<file path="src/rtl/sipo_pkg.sv">
// rtl/sipo_pkg.sv - shared constants and FSM state encoding for the SIPO frame receiver
package sipo_pkg;

   localparam int DEFAULT_WIDTH = 8;

   typedef enum logic [1:0] {
      IDLE  = 2'd0,
      SHIFT = 2'd1,
      STOP  = 2'd2
   } state_e;

endpackage

</file>
<file path="src/rtl/sipo_shreg.sv">
// rtl/sipo_shreg.sv - serial-in shift register, newest bit enters at bit 0
module sipo_shreg #(
   parameter int WIDTH = 8
) (
   input  logic             clk,
   input  logic             rst,
   input  logic             shift_en,
   input  logic             in,
   output logic [WIDTH-1:0] q
);
   logic [WIDTH-1:0] shreg_q;

   always_ff @(posedge clk) begin
      if (rst) begin
         shreg_q <= '0;
      end else if (shift_en) begin
         shreg_q <= {shreg_q[WIDTH-2:0], in};
      end
   end

   assign q = shreg_q;
endmodule

</file>
<file path="src/rtl/sipo_frame_ctrl.sv">
// rtl/sipo_frame_ctrl.sv - strobed serial frame receiver with one-word output buffer
module sipo_frame_ctrl
   import sipo_pkg::*;
#(
   parameter int WIDTH = DEFAULT_WIDTH
) (
   input  logic             clk,
   input  logic             rst,
   input  logic             in,
   input  logic             en,
   input  logic             out_ready,
   output logic [WIDTH-1:0] q,
   output logic             out_valid,
   output logic             busy,
   output logic             frame_err,
   output logic             overrun
);
   localparam int            CW       = $clog2(WIDTH + 1);
   localparam logic [CW-1:0] LAST_BIT = CW'(WIDTH - 1);

   state_e           state_q;
   logic [CW-1:0]    cnt_q;
   logic [WIDTH-1:0] shreg;
   logic [WIDTH-1:0] q_q;
   logic             valid_q;
   logic             ferr_q;
   logic             ovr_q;
   logic             shift_en;
   logic             stop_strobe;
   logic             load;
   logic             consume;

   assign shift_en    = en && (state_q == SHIFT);
   assign stop_strobe = en && (state_q == STOP);
   // A consumer accepting in the same cycle frees the buffer for the new word.
   assign load        = stop_strobe && in && (!valid_q || out_ready);
   assign consume     = valid_q && out_ready;

   sipo_shreg #(.WIDTH(WIDTH)) u_shreg (
      .clk      (clk),
      .rst      (rst),
      .shift_en (shift_en),
      .in       (in),
      .q        (shreg)
   );

   always_ff @(posedge clk) begin
      if (rst) begin
         state_q <= IDLE;
         cnt_q   <= '0;
         q_q     <= '0;
         valid_q <= 1'b0;
         ferr_q  <= 1'b0;
         ovr_q   <= 1'b0;
      end else begin
         ferr_q <= 1'b0;
         ovr_q  <= 1'b0;
         case (state_q)
            IDLE: begin
               if (en && !in) begin
                  state_q <= SHIFT;
                  cnt_q   <= '0;
               end
            end
            SHIFT: begin
               if (en) begin
                  cnt_q <= cnt_q + CW'(1);
                  if (cnt_q == LAST_BIT) begin
                     state_q <= STOP;
                  end
               end
            end
            STOP: begin
               // Always back to IDLE: a start bit cannot share the stop strobe.
               if (en) begin
                  state_q <= IDLE;
                  if (!in) begin
                     ferr_q <= 1'b1;
                  end else if (!load) begin
                     ovr_q <= 1'b1;
                  end
               end
            end
            default: state_q <= IDLE;
         endcase

         if (load) begin
            q_q     <= shreg;
            valid_q <= 1'b1;
         end else if (consume) begin
            valid_q <= 1'b0;
         end
      end
   end

   assign q         = q_q;
   assign out_valid = valid_q;
   assign busy      = (state_q != IDLE);
   assign frame_err = ferr_q;
   assign overrun   = ovr_q;
endmodule

</file>
<file path="config.mk">
export PLATFORM = ihp-sg13g2
export DESIGN_NAME = sipo_frame_ctrl
export DESIGN_NICKNAME = d
export VERILOG_FILES = /design/src/rtl/sipo_pkg.sv /design/src/rtl/sipo_shreg.sv /design/src/rtl/sipo_frame_ctrl.sv
export SDC_FILE = /design/constraint.sdc
export NUM_CORES = 1
export LEC_CHECK = 0
export ABC_AREA = 1
export BUFFER_PORTS_ARGS = -buffer_cell sg13g2_buf_2
export CAP_MARGIN = 5
export CORE_AREA = 18 18 81 84
export DETAILED_ROUTE_END_ITERATION = 8
export DIE_AREA = 0 0 99 102
export GPL_TIMING_DRIVEN = 0
export PLACE_DENSITY = 0.78
export SYNTH_ARGS = -nofsm -noshare
export SYNTH_HDL_FRONTEND = slang
export SYNTH_SLANG_ARGS = --single-unit
export TNS_END_PERCENT = 20
</file>
<file path="constraint.sdc">
create_clock -name clk -period 1.1 [get_ports clk]
set_input_delay 0.22 -clock clk [delete_from_list [all_inputs] [get_ports clk]]
set_output_delay 0.22 -clock clk [all_outputs]
set_load 0.02 [all_outputs]
</file>
<file path="ihp-sg13g2_excerpts/config.mk">
# Some lines of ihp-sg13g2/config.mk
# The design's config.mk overrides what is set with ?=.
export DONT_USE_CELLS += \
sg13g2_lgcp_1 \
sg13g2_sighold \
sg13g2_slgcp_1 \
sg13g2_dfrbp_2
export IO_PLACER_V ?= Metal2
export IO_PLACER_H ?= Metal3
export CORE_MARGIN ?= 17.5
export PLACE_DENSITY ?= 0.65
export MIN_ROUTING_LAYER    ?= Metal2
export MAX_ROUTING_LAYER    ?= Metal5
</file>
<file path="ihp-sg13g2_excerpts/tech.lef">
# Some lines of ihp-sg13g2/lef/sg13g2_tech.lef
LAYER Metal1
  TYPE ROUTING ;
  DIRECTION HORIZONTAL ;
  PITCH 0.42 ;
  WIDTH 0.16 ;
END Metal1
LAYER Metal2
  TYPE ROUTING ;
  DIRECTION VERTICAL ;
  PITCH 0.48 ;
  WIDTH 0.20 ;
END Metal2
LAYER Metal3
  TYPE ROUTING ;
  DIRECTION HORIZONTAL ;
  PITCH 0.42 ;
  WIDTH 0.20 ;
END Metal3
LAYER Metal4
  TYPE ROUTING ;
  DIRECTION VERTICAL ;
  PITCH 0.48 ;
  WIDTH 0.20 ;
END Metal4
LAYER Metal5
  TYPE ROUTING ;
  DIRECTION HORIZONTAL ;
  PITCH 0.42 ;
  WIDTH 0.20 ;
END Metal5
# Some lines of ihp-sg13g2/lef/sg13g2_stdcell.lef
SITE CoreSite
  CLASS CORE ;
  SIZE 0.48 BY 3.78 ;
END CoreSite
</file>
<file path="ihp-sg13g2_excerpts/setRC.tcl">
# Some lines of ihp-sg13g2/setRC.tcl
# kohm/um and pF/um, for estimates until the routed wires are extracted.
set_layer_rc -layer Metal2 -resistance 2.53519E-03 -capacitance 1.69121E-04
set_layer_rc -layer Metal3 -resistance 1.54329E-03 -capacitance 1.82832E-04
set_layer_rc -layer Metal4 -resistance 6.31424E-04 -capacitance 1.66454E-04
set_layer_rc -layer Metal5 -resistance 6.84051E-04 -capacitance 8.57431E-05
set_wire_rc -signal -resistance 2.07259E-03 -capacitance 1.73072E-04
set_wire_rc -clock -resistance 2.48603E-03 -capacitance 1.44812E-04
</file>
<file path="ihp-sg13g2_excerpts/cells.lib">
/* Parts of the Liberty data used for synthesis and timing (excerpt, values as in the source).
   Cells: for some kinds of gate, the type with the most total area after synthesis (run 1). It also
   covers part of the worst setup path after layout (run 1). Delay tables are given for some arcs of
   that path, cut to the rows and columns near its slews and loads. The other tables are samples,
   cut to their first index points. Other cells, attributes and tables are omitted. */
/* ihp-sg13g2/lib/sg13g2_stdcell_typ_1p20V_25C.lib */
library (sg13g2_stdcell_typ_1p20V_25C) {
  delay_model : table_lookup;
  capacitive_load_unit (1,pf);
  leakage_power_unit : "1pW";
  time_unit : "1ns";
  voltage_unit : "1V";
  nom_temperature : 25;
  nom_voltage : 1.2;
  operating_conditions (sg13g2_stdcell_typ_1p20V_25C) {
    process : 1;
    temperature : 25;
    voltage : 1.2;
  }
  lu_table_template (TIMING_DELAY_7x7ds1) {
    variable_1 : input_net_transition;
    variable_2 : total_output_net_capacitance;
  }
  power_lut_template (passive_POWER_7x1ds1) {
    variable_1 : input_transition_time;
  }
  cell (sg13g2_a21oi_1) {
    area : 9.072;
    cell_leakage_power : 114.477;
    pin (Y) {
      direction : "output";
      function : "!((A1*A2)+B1)";
      max_capacitance : 0.3;
    }
    pin (A1) {
      direction : "input";
      capacitance : 0.00301392;
    }
    pin (A2) {
      direction : "input";
      capacitance : 0.00304949;
    }
    pin (B1) {
      direction : "input";
      capacitance : 0.00287829;
    }
  }
  cell (sg13g2_a21oi_2) {
    area : 14.5152;
    pin (Y) {
      direction : "output";
      function : "!((A1*A2)+B1)";
      max_capacitance : 0.6;
      timing () {
        related_pin : "A1";
        timing_sense : negative_unate;
        timing_type : combinational;
        cell_rise (TIMING_DELAY_7x7ds1) {
          index_1 ("0.0186, 0.0966");
          index_2 ("0.001, 0.0468");
          values ( \
            "0.0426892, 0.17852", \
            "0.0672979, 0.210893" \
          );
        }
      }
    }
    pin (A1) {
      direction : "input";
      capacitance : 0.00581304;
    }
    pin (A2) {
      direction : "input";
      capacitance : 0.00608028;
    }
    pin (B1) {
      direction : "input";
      capacitance : 0.00564011;
    }
  }
  cell (sg13g2_buf_8) {
    area : 23.5872;
    pin (X) {
      direction : "output";
      function : "A";
      max_capacitance : 2.4;
      timing () {
        related_pin : "A";
        timing_sense : positive_unate;
        timing_type : combinational;
        cell_rise (TIMING_DELAY_7x7ds1) {
          index_1 ("0.0186, 0.0966");
          index_2 ("0.001, 0.1872, 0.312");
          values ( \
            "0.0558704, 0.128711, 0.172578", \
            "0.0936785, 0.167695, 0.211413" \
          );
        }
      }
    }
    pin (A) {
      direction : "input";
      capacitance : 0.00856578;
    }
  }
  cell (sg13g2_dfrbpq_1) {
    area : 48.9888;
    cell_leakage_power : 510.516;
    pin (Q) {
      direction : "output";
      function : "IQ";
      max_capacitance : 0.3;
    }
    pin (CLK) {
      direction : "input";
      capacitance : 0.00276968;
      internal_power () {
        rise_power (passive_POWER_7x1ds1) {
          index_1 ("0.0186, 0.0966, 0.174");
          values ( \
            "0.0110468, 0.0106605, 0.0106869" \
          );
        }
      }
    }
    pin (D) {
      direction : "input";
      capacitance : 0.00141962;
    }
    pin (RESET_B) {
      direction : "input";
      capacitance : 0.00508666;
    }
    ff (IQ,IQN) {
      clear : "RESET_B'";
      clocked_on : "CLK";
      next_state : "D";
    }
  }
  cell (sg13g2_inv_4) {
    area : 10.8864;
    pin (Y) {
      direction : "output";
      function : "!(A)";
      max_capacitance : 1.2;
      timing () {
        related_pin : "A";
        timing_sense : negative_unate;
        timing_type : combinational;
        cell_rise (TIMING_DELAY_7x7ds1) {
          index_1 ("0.0186, 0.0966");
          index_2 ("0.001, 0.0936, 0.156");
          values ( \
            "0.01671, 0.0844096, 0.127816", \
            "0.031066, 0.126824, 0.17191" \
          );
        }
      }
    }
    pin (A) {
      direction : "input";
      capacitance : 0.0112211;
    }
  }
  cell (sg13g2_nand2_1) {
    area : 7.2576;
    cell_leakage_power : 81.2456;
    pin (Y) {
      direction : "output";
      function : "!(A*B)";
      max_capacitance : 0.3;
    }
    pin (A) {
      direction : "input";
      capacitance : 0.00288593;
    }
    pin (B) {
      direction : "input";
      capacitance : 0.00297812;
    }
  }
  cell (sg13g2_nand2_2) {
    area : 10.8864;
    pin (Y) {
      direction : "output";
      function : "!(A*B)";
      max_capacitance : 0.6;
      timing () {
        related_pin : "A";
        timing_sense : negative_unate;
        timing_type : combinational;
        cell_fall (TIMING_DELAY_7x7ds1) {
          index_1 ("0.0186, 0.0966, 0.174");
          index_2 ("0.001, 0.0468, 0.078");
          values ( \
            "0.027759, 0.128487, 0.194985", \
            "0.0486642, 0.169885, 0.237191", \
            "0.0604594, 0.205843, 0.277278" \
          );
        }
      }
    }
    pin (A) {
      direction : "input";
      capacitance : 0.00559162;
    }
    pin (B) {
      direction : "input";
      capacitance : 0.00571313;
    }
  }
  cell (sg13g2_nor2_1) {
    area : 7.2576;
    cell_leakage_power : 82.9235;
    pin (Y) {
      direction : "output";
      function : "!(A+B)";
      max_capacitance : 0.3;
    }
    pin (A) {
      direction : "input";
      capacitance : 0.00304068;
    }
    pin (B) {
      direction : "input";
      capacitance : 0.00291906;
    }
  }
  cell (sg13g2_o21ai_1) {
    area : 9.072;
    cell_leakage_power : 126.64;
    pin (Y) {
      direction : "output";
      function : "!((A1+A2)*B1)";
      max_capacitance : 0.3;
    }
    pin (A1) {
      direction : "input";
      capacitance : 0.00337155;
    }
    pin (A2) {
      direction : "input";
      capacitance : 0.0033406;
    }
    pin (B1) {
      direction : "input";
      capacitance : 0.00320963;
    }
  }
}
</file>
=== After elaboration in Yosys (flattened, before gate mapping) ===
Index checks and enable logic that the tools add are counted.

* Add/subtract/negate cells: 1
* Equality and inequality tests: 7
* Muxes and demuxes: 12
* Bitwise logic cells: 3
* Reduce and logical (&&, ||, !) cells: 17

{| class="wikitable"
|+ Operator list
! operator !! number
|-
| 2-bit 2-to-1 mux || 4
|-
| 4-bit 2-to-1 mux || 2
|-
| 4-bit case mux with 2 select lines || 1
|-
| 1-bit logical AND || 6
|-
| 2-bit inequality test (second input constant) || 3
|-
| 2-bit case mux with 3 select lines || 1
|-
| 2-bit nonzero test || 3
|-
| 4-bit by 1-bit adder with 4-bit output (second input constant) || 1
|-
| 4-bit by 3-bit equality test with 1-bit output (second input constant) || 1
|-
| 1-bit 2-to-1 mux || 4
|-
| 4-bit AND reduction || 1
|-
| 4-bit OR reduction || 1
|-
| 1-bit NOT || 3
|-
| 3-bit AND reduction || 1
|-
| 3-bit OR reduction || 1
|-
| 2-bit by 1-bit equality test with 1-bit output (second input constant) || 1
|-
| 2-bit equality test (second input constant) || 1
|-
| 1-bit logical NOT || 2
|-
| 2-bit logical NOT || 1
|-
| 2-bit by 1-bit inequality test with 1-bit output (second input constant) || 1
|-
| 1-bit logical OR || 1
|}

* Bits in registers: 25
* Bits of input ports: 5
* Output and inout port bits: 12
* Word-level logic and storage cells: 47

=== Depth between registers and ports, before layout ===
Gate-level depths: netlist (run 1).

* Depth in word-level cells: 5
* Mapped depth: 8
* Gate-level depth less buffers: 8

=== By module ===
Synthesis (run 1) repeated with hierarchy kept, for this count alone.

* Cell total of the unflattened synthesis: 147
* Area, all modules: 2306.1 µm²

{| class="wikitable"
|+ By module, submodules not included
! module !! instances !! cells each !! area each (µm²) !! sequential area each (µm²)
|-
| sipo_frame_ctrl || 1 || 94 || 1462.4 || 832.8
|-
| sipo_shreg || 1 || 53 || 843.7 || 391.9
|}

=== Worst setup path after synthesis (run 1) ===
Ideal clock, no wire load.

* Kind: register -> register
* From: register state_q[0]
* To: register u_shreg.shreg_q[3], in the netlist u_shreg.q[3]
* Setup time: 0.122 ns
* Arrival: 0.713 ns
* Required time: 0.978 ns
* Path slack: 0.265 ns
* Stages on the path, launching flop included: 6
* Path buffers: 1
* Clock period less this slack: 0.835 ns
* Path through: dfrbpq_1 -> nand2_2 -> nor2_2 -> buf_8 -> o21ai_1 -> a21oi_2

* Word-level cells in the longest chain between the ends: 2

{| class="wikitable"
|+ RTL lines
! what !! RTL line !! source
|-
| start, declared || sipo_frame_ctrl.sv:21 || <nowiki>state_e state_q;</nowiki>
|-
| start signal, assigned || sipo_frame_ctrl.sv:49 || <nowiki>state_q <= IDLE;</nowiki>
|-
| start signal, assigned || sipo_frame_ctrl.sv:61 || <nowiki>state_q <= SHIFT;</nowiki>
|-
| start signal, assigned || sipo_frame_ctrl.sv:69 || <nowiki>state_q <= STOP;</nowiki>
|-
| 2-bit by 1-bit equality test with 1-bit output || sipo_frame_ctrl.sv:33 || <nowiki>assign shift_en = en && (state_q == SHIFT);</nowiki>
|-
| 1-bit logical AND || sipo_frame_ctrl.sv:33 ||
|-
| end signal, assigned || sipo_shreg.sv:17 || <nowiki>shreg_q <= {shreg_q[WIDTH-2:0], in};</nowiki>
|-
| end, declared || sipo_shreg.sv:11 || <nowiki>logic [WIDTH-1:0] shreg_q;</nowiki>
|}

Every way passes these cells.
A chain may end at the register's enable or synchronous reset.

=== Worst setup path in the final report (run 1) ===
* From: register state_q[1]
* To: register cnt_q[3]

* Word-level cells in the longest chain between the ends: 3
* Elaborated cells on any way between the ends: 7
* Classes of those cells: 3 x eq/ne; 1 x mux; 3 x reduce/logical

{| class="wikitable"
|+ RTL lines
! what !! RTL line !! source
|-
| 2-bit by 1-bit equality test with 1-bit output or 2-bit logical NOT (tied branches) || sipo_frame_ctrl.sv:58 || <nowiki>case (state_q)</nowiki>
|-
| 2-bit inequality test (no source line) or 2-bit nonzero test (tied branches) || n/a ||
|-
| 3-bit AND reduction (no source line) || n/a ||
|-
| end signal, assigned || sipo_frame_ctrl.sv:67 || <nowiki>cnt_q <= cnt_q + CW'(1);</nowiki>
|-
| end, declared || sipo_frame_ctrl.sv:22 || <nowiki>logic [CW-1:0] cnt_q;</nowiki>
|}

Several ways; a longest one is shown, not always the timed one.

=== Use of the excerpt's cells after synthesis (run 1) ===
{| class="wikitable"
|+ Cells by type
! cell type !! number !! total area (µm²)
|-
| dfrbpq_1 || 25 || 1224.7
|-
| nor2_1 || 28 || 203.2
|-
| a21oi_1 || 12 || 108.9
|-
| o21ai_1 || 11 || 99.8
|-
| nand2_1 || 13 || 94.3
|-
| nand2_2 || 3 || 32.7
|-
| a21oi_2 || 2 || 29.0
|-
| buf_8 || 1 || 23.6
|-
| inv_4 || 2 || 21.8
|-
| types not in the excerpt (11) || 36 || 284.9
|-
| total || 133 || 2122.8
|}

=== Slew, load and delay along the final worst setup path (run 1) ===
With extracted wires. A load is pins plus wire; the timer also models wire resistance, so a delay can differ from the table's value at that load.

* Kind: register -> register
* Launch clock arrival: 0.2067 ns

{| class="wikitable"
|+ Arc by arc
! cell type !! arc !! edge in and out !! wire delay to the input (ns) !! slew at the input (ns) !! fanout !! load (pF) !! cell delay (ns)
|-
| dfrbpq_2 || CLK to Q || rise to fall || 0.0000 || 0.0696 || 4 || 0.0282 || 0.2280
|-
| inv_4 || A to Y || fall to rise || 0.0005 || 0.0557 || 4 || 0.0184 || 0.0387
|-
| nand2_2 || A to Y || rise to fall || 0.0001 || 0.0315 || 4 || 0.0195 || 0.0730
|-
| nor2_2 || A to Y || fall to rise || 0.0003 || 0.0689 || 2 || 0.0147 || 0.0982
|-
| buf_8 || A to X || rise to rise || 0.0002 || 0.0826 || 8 || 0.0438 || 0.1037
|-
| buf_8 || A to X || rise to rise || 0.0003 || 0.0363 || 3 || 0.0137 || 0.0694
|-
| buf_2 || A to X || rise to rise || 0.0002 || 0.0211 || 8 || 0.0422 || 0.1199
|-
| nand2_1 || B to Y || rise to fall || 0.0009 || 0.0946 || 1 || 0.0067 || 0.0857
|-
| a21oi_2 || A1 to Y || fall to rise || 0.0001 || 0.0553 || 1 || 0.0041 || 0.0638
|}

* Arrival: 1.0897 ns
* Required time: 1.1916 ns
* Path slack: 0.1019 ns

==> impl_results.md, run 1 <==
* Nets at 192
* Drt drc at 0
* Clock latency on the worst-skew pair at 0.21 ns
* DR pass1 iterations at 4
* Most used routing layer: Metal2
* CP Depth at 8
* Final period utilization at 0.907
* Outcome: complete, no violations
* Rel. slew slack at 0.926
* VDD IR max at 0.00346 V
* Max Cap Viol at 0
* Worst setup margin at 0.102 ns
* Routed wire length at 3.51 mm
* Final setup violation count at 0
* Final ANT Viol Nets at 0
* Clk_skew at 0.00333 ns
* Reg area at 1230 sq um
* Metal2 global-route usage at 0.164
* Sink Count at 25
* Hold Vio Cnt, Final at 0
* Leak pwr at 103 nW
* Largest net degree at the start of global routing at 9
* Vias in the first global route at 990
* Num rows at 17
* Hold Path Depth at 2
* Crit path DAT at 1.09 ns
* Pins over their fanout limit at 0
* Synth warnings at 1
* Initial core utilization at 0.529
* Total Power at 0.00164 W
* Initial DRC Count at 55
* CTS Buf Count at 5
* CTS tree: done
* Routed wire per std cell at 18.6 um
* Critical Path RT at 1.19 ns
* Gr usage total at 0.0561
* Clock tree buffer depth at 2
* GR Overflow Total at 0
* Critical path, cell by cell: inv_4 > nand2_2 > nor2_2 > buf_8 > buf_8 > buf_2 > nand2_1 > a21oi_2
* R2r worst-path depth at 8
* Hold Path Class: in -> reg
* FF+latch count, synth at 25
* Initial antenna violation count at 0
* Peak fanout along the critical path at 8
* Highest Clock Rate at 1.00 GHz
* Vias per Instance at 5.28
* Area grow syn2layout at 21.4%
* Critical path endpoint category: register
* IO buf count at 16
* # hold bufs at CTS at 0
* Grt Metal4 use at 0
* Gate Count Post-Synth at 133
* Worst Path Buf+Inv at 4
* Critical path's top delay family: buffers and inverters
* Die span in x at 99 um
* Final max-slew violation count at 0
* Area of the multi-input gates at 746 sq um
* RSZ-0062 raised after global routing: false
* Crit-path max cell delay at 0.23 ns
* Final GP Congestion at 0.436
* Crit Path Class: reg -> reg
* H-Tree Depth at 2
* Most common cell after layout, fill and taps aside: nor2_1
* Critical-path cell with the highest stage delay: dfrbpq_2
* Ratio of cells with drive above 1 in the final layout at 0.197
* I/O pin total at 17
* Core box area at 4010 sq um
* Die area at 10100 sq um
* Clock-pin slew on the worst setup and hold paths at 0.07 ns
* Setup TNS at 0 ns
* Syn avg cell area at 16.0 sq um
* CP Launch Type: register
* Yosys cell types at 20
* DP HPWL at 2.78 mm
* Mapped cell area at 2120 sq um
* Post-Place Setup Slack at -0.126 ns
* Layout fillers at 199
* Die height at 102 um
* PD cells at 638 nW/um^2
* Grt Metal3 use at 0.0706
* Antenna Cells at 0
* Tmin final at 0.998 ns
* CTS root buf: buf_2
* Worst Tran Pin Value at 0.186 ns
* Tap cells at 0
* Commonest non-fill, non-tap cells in the layout: 28 x nor2_1, 25 x tiehi, 23 x dfrbpq_1, 22 x buf_2, 16 x inv_1
* Sequential share of the synthesized area at 0.577
* CP most frequent cell: buf_8
* First-pass GRT wire length at 6.16 mm
* Routed vias at 993
registers in the layout, indices dropped and copies added, names as in the netlist:
register and flops:
q 8, u_shreg.q 8, cnt_q 4, state_q 2
frame_err 1, out_valid 1, overrun 1
cell usage after synthesis (all sizes together):
master  count  area (sq um)
tiehi       1          7.26
nand2      16           127
nor4        1          10.9
nor3       11          99.8
o21ai      11          99.8
nor2b       1          9.07
buf         3          45.4
a21oi      14           138
nand3       3          27.2
dfrbpq     25          1220
nor2       30           225
inv        16          99.8
nand2b      1          9.07
stage by stage:
step,hold slack [ns],utilization,area [sq um],cells
after global routing,0.127,0.643,2580,188
after CTS,0.142,0.635,2550,186
final,0.154,0.643,2580,188
after global placement,0.289,0.609,2440,173
after detailed placement,0.290,0.618,2480,178
after floorplan,0.277,-,2300,157
kinds of logic after synthesis:
group,count (synthesis),synth area share
AOI/OAI and AO/OA,25,0.112
buffers and inverters,19,0.0684
DFF,25,0.577
other,1,0.00342
and+or+nand+nor,63,0.239
report_power, final:
part / switching (W) / internal (W) / total (W)
clock network: 0.000194 / 0.0000996 / 0.000294
logic: 0.0000596 / 0.0000345 / 0.0000941
registers: 0.0000118 / 0.00125 / 0.00126
routing by layer:
layer | vias to the layer above | routed length [um]
Metal5 | - | 0
Metal1 | 531 | -
Metal2 | 431 | 2050
Metal3 | 31 | 1330
Metal4 | 0 | 119
worst paths after layout:
check / from / to / slack, ns
worst max register to register: state_q[1] / cnt_q[3] / 0.10
worst min register to register: q[0] / q[0] / 0.31
worst max-delay path: state_q[1] / cnt_q[3] / 0.10
worst min-delay path: in / frame_err / 0.15
repair_timing:
item | in CTS | in global routing
gates resized for setup | 3 | 3
setup buffers | 0 | 2
cloned | 0 | 0
setup endpoints to repair | 7 | 12
pin swaps | 0 | 1
area by class of cell:
class / instances / area share
Sequential cell: 25 / 0.477
Multi-Input combinational cell: 88 / 0.289
Timing Repair Buffer: 23 / 0.0831
Tie cell: 25 / 0.0704
Inverter: 16 / 0.0387
Clock buffer: 5 / 0.0176
Buffer: 3 / 0.0176
Clock inverter: 3 / 0.00634
No activity file was read; power rests on OpenSTA's default activity.
==> inputs of run 2 (changes only) <==
--- a/config.mk
+++ b/config.mk
@@ -8,11 +8,13 @@
 export ABC_AREA = 1
 export BUFFER_PORTS_ARGS = -buffer_cell sg13g2_buf_2
 export CAP_MARGIN = 5
-export CORE_AREA = 18 18 81 84
+export CELL_PAD_IN_SITES_DETAIL_PLACEMENT = 2
+export CELL_PAD_IN_SITES_GLOBAL_PLACEMENT = 2
+export CORE_AREA = 18 18 95 98
 export DETAILED_ROUTE_END_ITERATION = 8
-export DIE_AREA = 0 0 99 102
+export DIE_AREA = 0 0 113 116
 export GPL_TIMING_DRIVEN = 0
-export PLACE_DENSITY = 0.78
+export PLACE_DENSITY_LB_ADDON = 0.1
 export SYNTH_ARGS = -nofsm -noshare
 export SYNTH_HDL_FRONTEND = slang
 export SYNTH_SLANG_ARGS = --single-unit
==> run 2 against run 1 <==
Effect of this change:
- combinational power rose by 5.2%
- critical path depth did not move
- clock skew rose by 0.0031 ns
- design area rose by 1.3%
- critical path type unchanged
- critical endpoint unchanged
- largest power group unchanged
- largest cell class unchanged
- register-to-register slack got worse by 0.02 ns
==> impl_results.md, run 2 (synthesized netlist as in run 1, its figures left out) <==
* Outcome: complete, no violations
* Routed wire length at 4.26 mm
* Die height at 116 um
* Routed wire per std cell at 22.5 um
* Vias in the first global route at 1094
* DR pass1 iterations at 4
* Crit path DAT at 1.09 ns
* I/O pin total at 17
* Placed Cells at 178
* Initial antenna violation count at 0
* Critical path, cell by cell: inv_4 > nand2_2 > nor2_2 > buf_8 > buf_8 > buf_2 > nand2_1 > a21oi_2
* Setup TNS at 0 ns
* Hold Path Class: in -> reg
* Routed vias at 952
* Comb pwr share at 0.056
* Core box area at 5770 sq um
* Post-Place Setup Slack at -0.201 ns
* Die span in x at 113 um
* Highest Clock Rate at 0.986 GHz
* DP HPWL at 3.29 mm
* Layout fillers at 406
* H-Tree Depth at 2
* Gr usage total at 0.0479
* GR Overflow Total at 0
* Final Non-Filler Cells at 189
* Final GP Congestion at 0.436
* Crit Path Class: reg -> reg
* Clock tree buffer depth at 2
* Hold Slack at 0.173 ns
* Ratio of cells with drive above 1 in the final layout at 0.196
* Worst setup margin at 0.0854 ns
* Final ANT Viol Nets at 0
* Nets at 193
* Tmin final at 1.01 ns
* Vias per Instance at 5.04
* Final max-slew violation count at 0
* Pins over their fanout limit at 0
* CTS Buf Count at 5
* Area grow syn2layout at 23.0%
* Commonest non-fill, non-tap cells in the layout: 28 x nor2_1, 25 x tiehi, 23 x dfrbpq_1, 17 x buf_2, 16 x inv_1
* Antenna Cells at 0
* CTS tree: done
* Most common cell after layout, fill and taps aside: nor2_1
* Clock power share at 0.223
* P_int at 0.00147 W
* Initial core utilization at 0.368
* Sequential share of power at 0.721
* # hold bufs at CTS at 0
* PD cells at 673 nW/um^2
* Clk_skew at 0.00645 ns
* NetSw at 0.000291 W
* Clock latency on the worst-skew pair at 0.20 ns
* Drt drc at 0
* Reg area at 1230 sq um
* Rel. slew slack at 0.913
* Peak fanout along the critical path at 8
* Area of the multi-input gates at 746 sq um
* First-pass GRT wire length at 6.90 mm
* Switching Share at 0.166
* Final period utilization at 0.922
* Leak pwr at 199 nW
* Critical path endpoint category: register
* CTS root buf: buf_4
* Die area at 13100 sq um
* Hold Vio Cnt, Final at 0
* Num rows at 20
* Final setup violation count at 0
* Critical-path cell with the highest stage delay: dfrbpq_2
* Critical Path RT at 1.17 ns
* Tap cells at 0
* CP Launch Type: register
* CP most frequent cell: buf_8
* IO buf count at 16
* Worst Tran Pin Value at 0.218 ns
* Largest net degree at the start of global routing at 9
* Max Cap Viol at 0
* VDD IR max at 0.00304 V
* Crit-path max cell delay at 0.22 ns
* Sink Count at 25
* Clock-pin slew on the worst setup and hold paths at 0.05 ns
* Initial DRC Count at 50
==> run 2: final cells by class <==
class | instances | area share
Sequential cell | 25 | 0.470
Multi-Input combinational cell | 88 | 0.286
Timing Repair Buffer | 24 | 0.0848
Tie cell | 25 | 0.0695
Inverter | 16 | 0.0382
Clock buffer | 5 | 0.0278
Buffer | 3 | 0.0174
Clock inverter | 3 | 0.00625
==> run 2: critical path, delay by kind of cell (launching register included) <==
family	cells	cell delay, ns
buffers and inverters	4	0.34
and+or+nand+nor	3	0.27
AOI/OAI and AO/OA	1	0.07
DFF	1	0.22
==> run 2: final timing paths <==
check	cells after the start	slack [ns]	start	end
worst max-delay path	8	0.09	state_q[1]	cnt_q[3]
worst max register to register	8	0.09	state_q[1]	cnt_q[3]
worst min-delay path	2	0.17	in	frame_err
worst min register to register	2	0.31	q[5]	q[5]
==> run 2: power groups by stage <==
stage,registers (W),logic [W],clock network [W]
after global routing,0.00127,0.000113,0.000442
after global placement,0.00128,0.0000808,0
after detailed placement,0.00129,0.0000881,0
after floorplan,0.00128,0.0000597,0
final,0.00127,0.0000990,0.000391
after CTS,0.00127,0.0000903,0.000410
==> run 2: metrics by stage <==
stage	util	instance area, sq um	total power (W)
after detailed placement	0.430	2480	0.00137
after CTS	0.447	2580	0.00177
after global placement	0.423	2440	0.00137
final	0.453	2610	0.00176
after floorplan	-	2300	0.00134
after global routing	0.453	2610	0.00182
==> run 2: per-layer routing <==
layer   track usage  up-vias  routed length [um]
Metal1            -      536                   -
Metal2        0.124      412                2480
Metal3       0.0725        4                1770
Metal4            0        0                  15
Metal5            0        -                   0
==> run 2: what timing repair did <==
| action | in CTS | in global routing |
|---|---|---|
| setup buffers | 0 | 3 |
| cloned | 0 | 0 |
| pin swaps | 0 | 1 |
| gates resized for setup | 5 | 1 |
| setup endpoints to repair | 7 | 8 |
==> inputs of run 3 (changes only) <==
--- a/config.mk
+++ b/config.mk
@@ -10,11 +10,11 @@
 export CAP_MARGIN = 5
 export CELL_PAD_IN_SITES_DETAIL_PLACEMENT = 2
 export CELL_PAD_IN_SITES_GLOBAL_PLACEMENT = 2
-export CORE_AREA = 18 18 95 98
+export CORE_AREA = 18 18 93 96
 export DETAILED_ROUTE_END_ITERATION = 8
-export DIE_AREA = 0 0 113 116
+export DIE_AREA = 0 0 111 114
 export GPL_TIMING_DRIVEN = 0
-export PLACE_DENSITY_LB_ADDON = 0.1
+export PLACE_DENSITY = 0.92
 export SYNTH_ARGS = -nofsm -noshare
 export SYNTH_HDL_FRONTEND = slang
 export SYNTH_SLANG_ARGS = --single-unit
==> constraint.sdc (replaced) <==
create_clock -name clk -period 1.3 [get_ports clk]
set_input_delay 0.26 -clock clk [delete_from_list [all_inputs] [get_ports clk]]
set_output_delay 0.26 -clock clk [all_outputs]
set_load 0.02 [all_outputs]
==> run 3 against run 2 <==
Effect of this change:
- sequential cell count is the same
- die area is 3.5% lower
- hold slack improved by 0.040 ns
- clock skew decreased by 0.0019 ns
- combinational power fell by 23%
- largest power group unchanged
==> impl_results.md, run 3 (synthesized netlist as in run 1, its figures left out) <==
* Outcome: complete, no violations
* Routed vias at 938
* Sink Count at 25
* Peak fanout along the critical path at 8
* Final ANT Viol Nets at 0
* Die height at 114 um
* GR Overflow Total at 0
* Routed wire length at 4.30 mm
* VDD IR max at 0.00574 V
* Worst r2r dst: u_shreg.q[3]
* Clock-pin slew on the worst setup and hold paths at 0.05 ns
* Clock latency on the worst-skew pair at 0.20 ns
* Final max-slew violation count at 0
* CTS tree: done
* Area grow syn2layout at 21.1%
* Final setup violation count at 0
* CTS Buf Count at 5
* H-Tree Depth at 2
* IO buf count at 16
* Critical path, cell by cell: inv_4 > nand2_2 > nor2_2 > buf_2 > buf_8 > buf_1 > o21ai_1 > a21oi_2
* Initial antenna violation count at 0
* Final period utilization at 0.888
* Critical Path RT at 1.38 ns
* Max Cap Viol at 0
* Hold Path Class: in -> reg
* Die span in x at 111 um
* Largest net degree at the start of global routing at 9
* First-pass GRT wire length at 7.21 mm
* Initial DRC Count at 68
* Core box area at 5620 sq um
* Tmin final at 1.15 ns
* DP HPWL at 3.53 mm
* Vias in the first global route at 1053
* CP Launch Type: register
* Antenna Cells at 0
* PD cells at 574 nW/um^2
* RSZ-0062 raised after global routing: false
* Nets at 190
* Crit path DAT at 1.23 ns
* Hold Path Depth at 2
* Num rows at 20
* Worst R2R Setup Slack at 0.15 ns
* Commonest non-fill, non-tap cells in the layout: 28 x nor2_1, 25 x tiehi, 24 x dfrbpq_1, 17 x buf_2, 16 x inv_1
* Critical path's top delay family: buffers and inverters
* Most common cell after layout, fill and taps aside: nor2_1
* DR pass1 iterations at 4
* Total Power at 0.00148 W
* Final GP Congestion at 0.436
* Crit Reg-Reg Startpoint: state_q[1]
* Ratio of cells with drive above 1 in the final layout at 0.188
* Tap cells at 0
* Worst hold start: in
* Worst Path Buf+Inv at 4
* Hold Vio Cnt, Final at 0
* Crit Path Class: reg -> reg
* Drt drc at 0
* Worst Tran Pin Value at 0.216 ns
* I/O pin total at 17
* Leak pwr at 191 nW
* Routed wire per std cell at 23.1 um
* Initial core utilization at 0.377
* Crit-path max cell delay at 0.23 ns
* Gr usage total at 0.0538
* Final Util at 0.457
* CTS root buf: buf_4
* Clk_skew at 0.00457 ns
* Highest Clock Rate at 0.867 GHz
* Critical-path cell with the highest stage delay: dfrbpq_1
* Layout fillers at 409
* Pins over their fanout limit at 0
* Die area at 12700 sq um
* Vias per Instance at 5.04
* Hold Path End: frame_err
* Critical path endpoint category: register
* Setup Buffers After CTS at 0
* R2r worst-path depth at 8
* Clock tree buffer depth at 2
* Rel. slew slack at 0.914
* Setup TNS at 0 ns
-- run 3: through the flow --
stage	setup slack (ns)	hold slack, ns	cells	cell area, sq um
final	0.146	0.213	186	2570
after CTS	0.00847	0.206	186	2570
after floorplan	0.465	0.277	157	2300
after global routing	0.0408	0.199	186	2570
after global placement	0.300	0.291	173	2440
after detailed placement	-0.00393	0.299	178	2480
-- run 3: where the power goes --
group          switching (W)  internal [W]
Combinational      0.0000512     0.0000253
Clock               0.000177      0.000149
Sequential         0.0000118       0.00106
-- run 3: final cells by class --
| type | count | area [sq um] | share of cell area |
|---|---|---|---|
| buffer | 3 | 45.4 | 0.0176 |
| clock buffer | 5 | 72.6 | 0.0282 |
| clock inverter | 3 | 16.3 | 0.00635 |
| inverter | 16 | 99.8 | 0.0388 |
| multi-input combinational | 88 | 746 | 0.290 |
| sequential | 25 | 1230 | 0.477 |
| tie | 25 | 181 | 0.0706 |
| timing repair buffer | 21 | 183 | 0.0713 |
-- run 3: how the worst max path moves through the flow --
stage	startpoint	endpoint	slack, ns	depth (start not counted)
CTS	state_q[0]	u_shreg.q[3]	0.008	7
finish	state_q[1]	u_shreg.q[3]	0.15	8
floorplan	state_q[0]	u_shreg.q[3]	0.46	5
global route	state_q[1]	u_shreg.q[3]	0.04	8
detailed placement	en	u_shreg.q[3]	-0.004	8
global placement	en	cnt_q[3]	0.30	6
-- run 3: layer usage --
layer	vias to the layer above	wire length (um)	GRT usage
Metal1	531	-	-
Metal2	402	2820	0.170
Metal3	5	1450	0.0617
Metal4	0	31	0
Metal5	-	0	0
-- run 3: worst reg2reg max path: stages (launching register included) --
cell and delay (ns):
dfrbpq_1 0.23, inv_4 0.05, nand2_2 0.08, nor2_2 0.09, buf_2 0.15, buf_8 0.10, buf_1 0.16, o21ai_1 0.11
a21oi_2 0.07
-- run 3: what timing repair did --
| item | CTS | global route |
|---|---|---|
| setup endpoints to repair | 0 | 5 |
| hold buffers | 0 | 0 |
| resized for setup | 0 | 2 |
